File: config.mk
export PLATFORM = ihp-sg13g2
export DESIGN_NAME = mux_rr_arbiter
export DESIGN_NICKNAME = d
export VERILOG_FILES = /design/src/rtl/mux_rr_arbiter.sv
export SDC_FILE = /design/constraint.sdc
export NUM_CORES = 1
export LEC_CHECK = 0
export BUFFER_PORTS_ARGS = -buffer_cell sg13g2_buf_2
export CAP_MARGIN = 5
export CORE_MARGIN = 22
export CORE_UTILIZATION = 50
export DETAILED_ROUTE_END_ITERATION = 16
export PLACE_DENSITY = 0.83
export SLEW_MARGIN = 40
export SYNTH_ARGS = -nofsm -noshare
export SYNTH_HDL_FRONTEND = slang
export SYNTH_SLANG_ARGS = --single-unit
File: constraint.sdc
create_clock -name clk -period 3.73 [get_ports clk]
set_clock_uncertainty 0.2 [all_clocks]
set_input_delay 0.746 -clock clk [delete_from_list [all_inputs] [get_ports clk]]
set_output_delay 0.746 -clock clk [all_outputs]
set_load 0.005 [all_outputs]
File: src/rtl/mux_rr_arbiter.sv
// rtl/mux_rr_arbiter.sv - 8-lane round-robin arbiter with registered valid/ready output
// Captures one lane per transfer with rotating priority and presents it as a single stream.
module mux_rr_arbiter #(
  parameter int WIDTH = 8
) (
  input  logic               clk,
  input  logic               rst_n,
  input  logic [7:0]         req,
  input  logic [8*WIDTH-1:0] in_data,
  output logic [7:0]         gnt,
  output logic [2:0]         sel,
  output logic               out_valid,
  output logic [WIDTH-1:0]   out_data,
  input  logic               out_ready,
  output logic               busy
);

  typedef enum logic {IDLE, SEND} state_t;

  state_t           state;
  logic [2:0]       ptr;
  logic [7:0]       eligible;
  logic             arb;
  logic             found;
  logic [2:0]       win;
  logic [2:0]       idx;
  logic [WIDTH-1:0] win_data;

  // The lane granted this cycle still has req high, so it must not win again.
  assign eligible = req & ~gnt;
  assign arb      = (state == IDLE) || (state == SEND && out_valid && out_ready);
  assign busy     = (state == SEND);

  always_comb begin
    found = 1'b0;
    win   = ptr;
    idx   = ptr;
    for (int i = 0; i < 8; i++) begin
      idx = ptr + 3'(i);
      if (!found && eligible[idx]) begin
        found = 1'b1;
        win   = idx;
      end
    end
    win_data = in_data[int'(win)*WIDTH +: WIDTH];
  end

  always_ff @(posedge clk) begin
    if (!rst_n) begin
      state     <= IDLE;
      ptr       <= 3'd0;
      sel       <= 3'd0;
      gnt       <= 8'd0;
      out_valid <= 1'b0;
      out_data  <= '0;
    end else if (arb && found) begin
      state     <= SEND;
      out_data  <= win_data;
      sel       <= win;
      gnt       <= 8'd1 << win;
      out_valid <= 1'b1;
      ptr       <= win + 3'd1;
    end else begin
      gnt <= 8'd0;
      if (arb && state == SEND) begin
        out_valid <= 1'b0;
        state     <= IDLE;
      end
    end
  end

endmodule

==> impl_metrics.yaml, run 1 <==
run_status:
  outcome: "complete, no violations"
logic_synthesis:
  syn-cell-area_mm2: 0.005342
  yosys.area.top_type: "dfrbpq_1"
  post_synth_inst_count: 385
  synth.cells.most_frequent: "o21ai_1, a21oi_1, nand2_1, and3_1, dfrbpq_1"
  yosys.area.top_type_share_pct: 21.10
  yosysMostFrequentCell: "o21ai_1"
  synth_top_flop_cell: "dfrbpq_1"
  largest_cells_by_area_after_synthesis: "dfrbpq_1, mux4_1, o21ai_1, mux2_1, and3_1"
  yosysWarningCount: 1
  post_synth_num_cell_types: 37
  postSynthRegisterBits: 23
  synth_area_per_cell_um2: 13.87
  synth.yosys.seq_area_share_pct: 21.10
cells_and_area:
  synthToLayoutAreaGrowth_pct: 16.30
  finished_layout_cells: 507
  drive_gt1_share_pct: 21.89
  finish.instance_area_mm2: 0.006213
  diodes: 0
  final_core_utilization_pct: 58.98
  design.final.nets: 583
worst_setup_path:
  critical-path-top-delay-family: "compound AO/OA/AOI/OAI gates"
  critical_path_peak_fanout: 8
  timing.rr.start: "ptr[1]"
  worst_setup_path_startpoint: "req[4]"
  reg2reg_depth: 14
  timing.critical_path.arrival_ps: 2980
  buffers_inverters_on_critical_path: 3
  worst_path_max_delay_cell: "mux4_1"
  worst_path_largest_cell_delay_ps: 270
  worst_setup_path_endpoint: "out_data[5]"
  cp-start-kind: "input pin"
  critical_path_class: "input pin to flip-flop"
  end_kind: "flip-flop"
  cp.depth: 13
  critical_path_cell_by_cell: "buf_2 -> nor2b_1 -> mux4_1 -> mux2_2 -> o21ai_1 -> a21o_1 -> a21o_1 -> a22oi_1 -> buf_1 -> buf_1 -> a21oi_1 -> o21ai_1 -> nand4_1"
  crit-reg2reg-capture: "out_data[5]"
  timing.reg2reg.setup_slack_ps: 720
  worst-endpoint-required_ps: 3590
global_route:
  grt.metal3_usage_pct: 12.18
  grtUsageTotal_pct: 8.342
  grt_pass1_vias: 3162
  antenna_violations_before_repair: 0
  global_route_total_overflow: 0
  globalRoute.busiestLayer: "Metal2"
  metal4_usage_pct: 0.3434
  wire_length_of_the_first_global_routing_pass_um: 20840
  gr-usage-metal2_pct: 22.15
  grt_start_max_net_pins: 9
floorplan:
  die_area_mm2: 0.02172
  placeable_core_area_mm2: 0.01053
  pin_count: 96
  floorplan.tapcells: 0
  die_span_in_y_um: 147.4
  die_w_um: 147.4
  floorplan.initialDensity_pct: 50.71
  placementRows: 27
drt:
  via_per_inst: 6.580
  detail_route.first_pass.iterations: 4
  antenna_left: 0
  routed-via-count: 3336
  wire_per_inst_um: 27.02
  route.detailed.drc: 0
  routed_wl_um: 13700
  drt_iter0_markers: 269
power_and_ir_drop:
  power-per-cell-area_mw_per_mm2: 356.6
  power.static_leakage_nw: 297.7
  power_mw: 2.216
  vdd_drop_max_uv: 3012
cts:
  cts_buffer_count: 5
  cts_resized: 0
  cts_hold_repair.buffers: 0
  cts.reportedPaths.clkPinSlew_ps: 40
  ctsHtreeMaxLevel: 2
  post_cts.repair.setup_buffers: 0
  worstSkewPairLatency_ps: 190
  cts_buffer_depth: 2
  cts_tree: "done"
  clock-sinks: 23
  clock_root_buffer_master: "buf_4"
timing:
  fmax_mhz: 320.6
  layout_min_cycle_time_ps: 3119
  fanout_violations: 0
  timing.slew.headroom_pct: 82.99
  finalCritPeriodShare_pct: 83.62
  slew_violations: 0
  worst_slew_pin_slew_ps: 426.6
  hold_viol: 0
  tns_ps: 0
  report.final.setup_viol: 0
  rsz0062_at_grt: "false"
placement:
  area_after_dpl_mm2: 0.006134
  post-dp-hpwl_um: 11720
  globalplace.congestion: 0.5493
  numPlacedInstances: 501
  port_buffers: 95
min_path:
  min-delay-path-class: "flip-flop to flip-flop"
run:
  cap_viol_max_count: 0
## flip-flops by register name (all words and copies together), names as in the netlist
signal,flops
gnt,8
out_data,8
ptr,3
sel,3
busy,1
## cells by family after synthesis
group / count (synthesis) / synth area share [%]
AOI/OAI and AO/OA: 105 / 20.07
xor gates and xnor gates: 5 / 1.359
buffers and inverters: 58 / 11.38
DFF: 23 / 21.10
muxes: 33 / 16.48
other: 1 / 0.1359
and+or+nand+nor: 160 / 29.49
## per-layer routing
layer | up-vias | wire length [µm]
Metal3 | 121 | 5550
Metal5 | - | 46
Metal2 | 1551 | 7404
Metal1 | 1660 | -
Metal4 | 4 | 697
## layout by cell type (no fill, tap or decap), types with 15 or more instances in the layout
master and n:
a21oi_1 30, and3_1 23, buf_1 35, buf_2 96, dfrbpq_1 23, inv_1 21
mux2_1 18, nand2_1 25, nand3_1 20, nand4_1 15, nor2_1 17, o21ai_1 45
tiehi 23
## stage by stage
| step | setup slack (ps) | hold slack, ps |
|---|---|---|
| 2_1_floorplan | 1094 | 89.16 |
| 3_3_place_gp | 594.4 | 99.20 |
| 6_report | 611.0 | 113.2 |
| 4_1_cts | 693.1 | 117.0 |
| 3_5_place_dp | 494.2 | 103.3 |
| 5_1_grt | 519.4 | 130.6 |
## worst register-to-register path: stages (launching register included)
cell and delay, ps:
dfrbpq_1 230, buf_1 180, inv_1 210, buf_1 250, mux4_1 300, nand2b_1 50
a221oi_1 100, a21o_1 180, a21o_1 160, a22oi_1 270, buf_1 230, buf_1 200
a21oi_1 120, o21ai_1 110, nand4_1 100
## power breakdown
| group | switching (mW) | internal, mW |
|---|---|---|
| Clock | 0.0545 | 0.0503 |
| Combinational | 0.912 | 0.711 |
| Sequential | 0.0366 | 0.452 |
| Total | 1.00 | 1.21 |
## worst min path at each step
stage,start,end,slack [ps],cells past startpoint
finish,sel[0],sel[0],110,2
global route,sel[0],sel[0],130,2
CTS,sel[0],sel[0],120,2
detailed placement,sel[0],sel[0],100,2
global placement,sel[0],sel[0],100,2
floorplan,sel[0],sel[0],90,2
## final cells by class
type,count,area (µm²)
fillers,610,4320
multi-input cells,303,3600
flip-flops and latches,23,1127
repair buffers,131,1125
tie cells,23,166.9
inverters,21,116.1
clock buffers,5,72.58
clock inverters,1,5.443
Note: power is estimated with default switching activity, not from simulation.
==> run 2, diff against run 1 <==
- PLACE_DENSITY: 0.83 -> 0.86
- clock period: 3.73 -> 2.86 ns (I/O delays scaled with it)
==> run 2 against run 1 <==
Die area stayed put. Setup slack lost 440 ps. Final cell count rose by 3.7%. Worst hold slack barely moved. Sequential power rose by 30%. Non-clock buffer count rose by 19. Combinational power rose by 40%. Via count rose by 0.75%. Total power grew 37%. Register-to-register slack got worse by 540 ps. Sequential share of layout area shrank 0.51 points. Clock power increased by 32%. Critical path type unchanged. Largest power group unchanged.
==> impl_metrics.yaml, run 2 (synthesized netlist as in run 1, its figures left out) <==
run_status:
  outcome: "complete, no violations"
power_and_ir_drop:
  power-per-cell-area_mw_per_mm2: 474.0
  power.share.combinational_pct: 74.4
  power.static_leakage_nw: 295.1
  reg_power_share_pct: 21.0
  power_mw: 3.031
  netSwitchingPower_mw: 1.364
  vdd_drop_max_uv: 4454
  pwr-share-clk_pct: 4.6
  switching_share_of_power_pct: 45.00
  internal_power_mw: 1.667
worst_setup_path:
  timing.critical_path.arrival_ps: 2560
  critical_path_peak_fanout: 8
  end_kind: "flip-flop"
  worst-endpoint-required_ps: 2720
  cp-start-kind: "input pin"
  critical_path_class: "input pin to flip-flop"
drt:
  via_per_inst: 6.390
  detail_route.first_pass.iterations: 4
  antenna_left: 0
  route.detailed.drc: 0
  routed-via-count: 3361
  routed_wl_um: 14200
  drt_iter0_markers: 298
  wire_per_inst_um: 27.00
global_route:
  grtUsageTotal_pct: 8.509
  antenna_violations_before_repair: 0
  grt_start_max_net_pins: 9
  grt_pass1_vias: 3310
  wire_length_of_the_first_global_routing_pass_um: 21330
  global_route_total_overflow: 0
timing:
  rsz0062_at_grt: "false"
  tns_ps: 0
  finalCritPeriodShare_pct: 94.08
  slew_violations: 0
  worst_slew_pin_slew_ps: 295.0
  timing.slew.headroom_pct: 88.24
  fmax_mhz: 371.6
  layout_min_cycle_time_ps: 2691
  hold_viol: 0
  fanout_violations: 0
  report.final.setup_viol: 0
cells_and_area:
  drive_gt1_share_pct: 23.76
  design.final.nets: 602
  filler_cell_count: 579
  synthToLayoutAreaGrowth_pct: 19.70
  diodes: 0
  final_cell_mix: "buf_2, o21ai_1, buf_1"
  final_common_cell: "buf_2"
  reg_top3: "gnt (8), out_data (8)"
  finished_layout_cells: 526
  final_core_utilization_pct: 60.71
floorplan:
  floorplan.tapcells: 0
  die_span_in_y_um: 147.4
  floorplan.initialDensity_pct: 50.71
  pin_count: 96
  die_area_mm2: 0.02172
  die_w_um: 147.4
  placementRows: 27
  placeable_core_area_mm2: 0.01053
placement:
  port_buffers: 95
  globalplace.congestion: 0.5734
  post-dp-hpwl_um: 12030
  numPlacedInstances: 518
cts:
  cts_hold_repair.buffers: 0
  clock-sinks: 23
  cts_tree: "done"
  cts.reportedPaths.clkPinSlew_ps: 50
  cts_buffer_depth: 2
  clock_root_buffer_master: "buf_4"
  cts_buffer_count: 5
  worstSkewPairLatency_ps: 200
  ctsHtreeMaxLevel: 2
min_path:
  min-delay-path-class: "flip-flop to flip-flop"
run:
  cap_viol_max_count: 0
[run 2: cell count changes in the layout (fill, tap and decap cells not counted), sizes merged]
cell,previous run,this run
buf,136,155
[run 2: area by class of cell]
cell class	count	area, µm²	share of cell area [%]
clock inverters	1	5.443	0.08513
multi-input cells	303	3609	56.44
flip-flops and latches	23	1127	17.62
tie cells	23	166.9	2.611
repair buffers	150	1297	20.29
inverters	21	116.1	1.816
clock buffers	5	72.58	1.135
[run 2: path summary, 6_finish.rpt]
kind | from | end | slack [ps] | cells after the start
worst max-delay path | req[6] | out_data[2] | 170 | 13
worst min-delay path | sel[2] | sel[2] | 110 | 1
worst max register to register | ptr[0] | out_data[2] | 180 | 13
worst min register to register | sel[2] | sel[2] | 110 | 1
[run 2: per-layer routing]
layer	vias to the layer above	track usage, %	wire length [µm]
Metal1	1699	-	-
Metal2	1515	22.90	7836
Metal3	145	12.28	5607
Metal4	2	0.2361	744
Metal5	-	0	14
[run 2: through the flow]
| stage | worst slack (ps) | instance area [µm²] | hold slack (ps) |
|---|---|---|---|
| 3_3_place_gp | 85.05 | 6283 | 98.07 |
| 3_5_place_dp | -18.96 | 6283 | 105.7 |
| 2_1_floorplan | 398.3 | 5501 | 89.16 |
| 6_report | 169.2 | 6394 | 113.3 |
| 5_1_grt | 3.926 | 6394 | 127.2 |
| 4_1_cts | 68.86 | 6361 | 117.7 |
[run 2: what timing repair did]
item | CTS | global route
resized for setup | 0 | 7
endpoints found under the hold margin | 0 | 0
setup buffers | 0 | 2
endpoints found under the setup margin | 0 | 10
[run 2: power groups by stage]
| stage | Clock (mW) | Combinational, mW | Sequential, mW |
|---|---|---|---|
| 2_1_floorplan | 0 | 1.82 | 0.625 |
| 3_3_place_gp | 0 | 2.12 | 0.640 |
| 3_5_place_dp | 0 | 2.18 | 0.643 |
| 4_1_cts | 0.140 | 2.20 | 0.637 |
| 5_1_grt | 0.153 | 2.43 | 0.644 |
| 6_report | 0.139 | 2.26 | 0.636 |
[run 2: critical path, stage by stage]
cell,delay [ps]
buf_2,60
nor2b_1,200
mux2_1,200
mux4_1,210
or3_1,180
o21ai_1,130
a221oi_1,190
or2_1,140
buf_1,160
buf_1,190
a21oi_1,110
o21ai_1,110
nand4_1,100
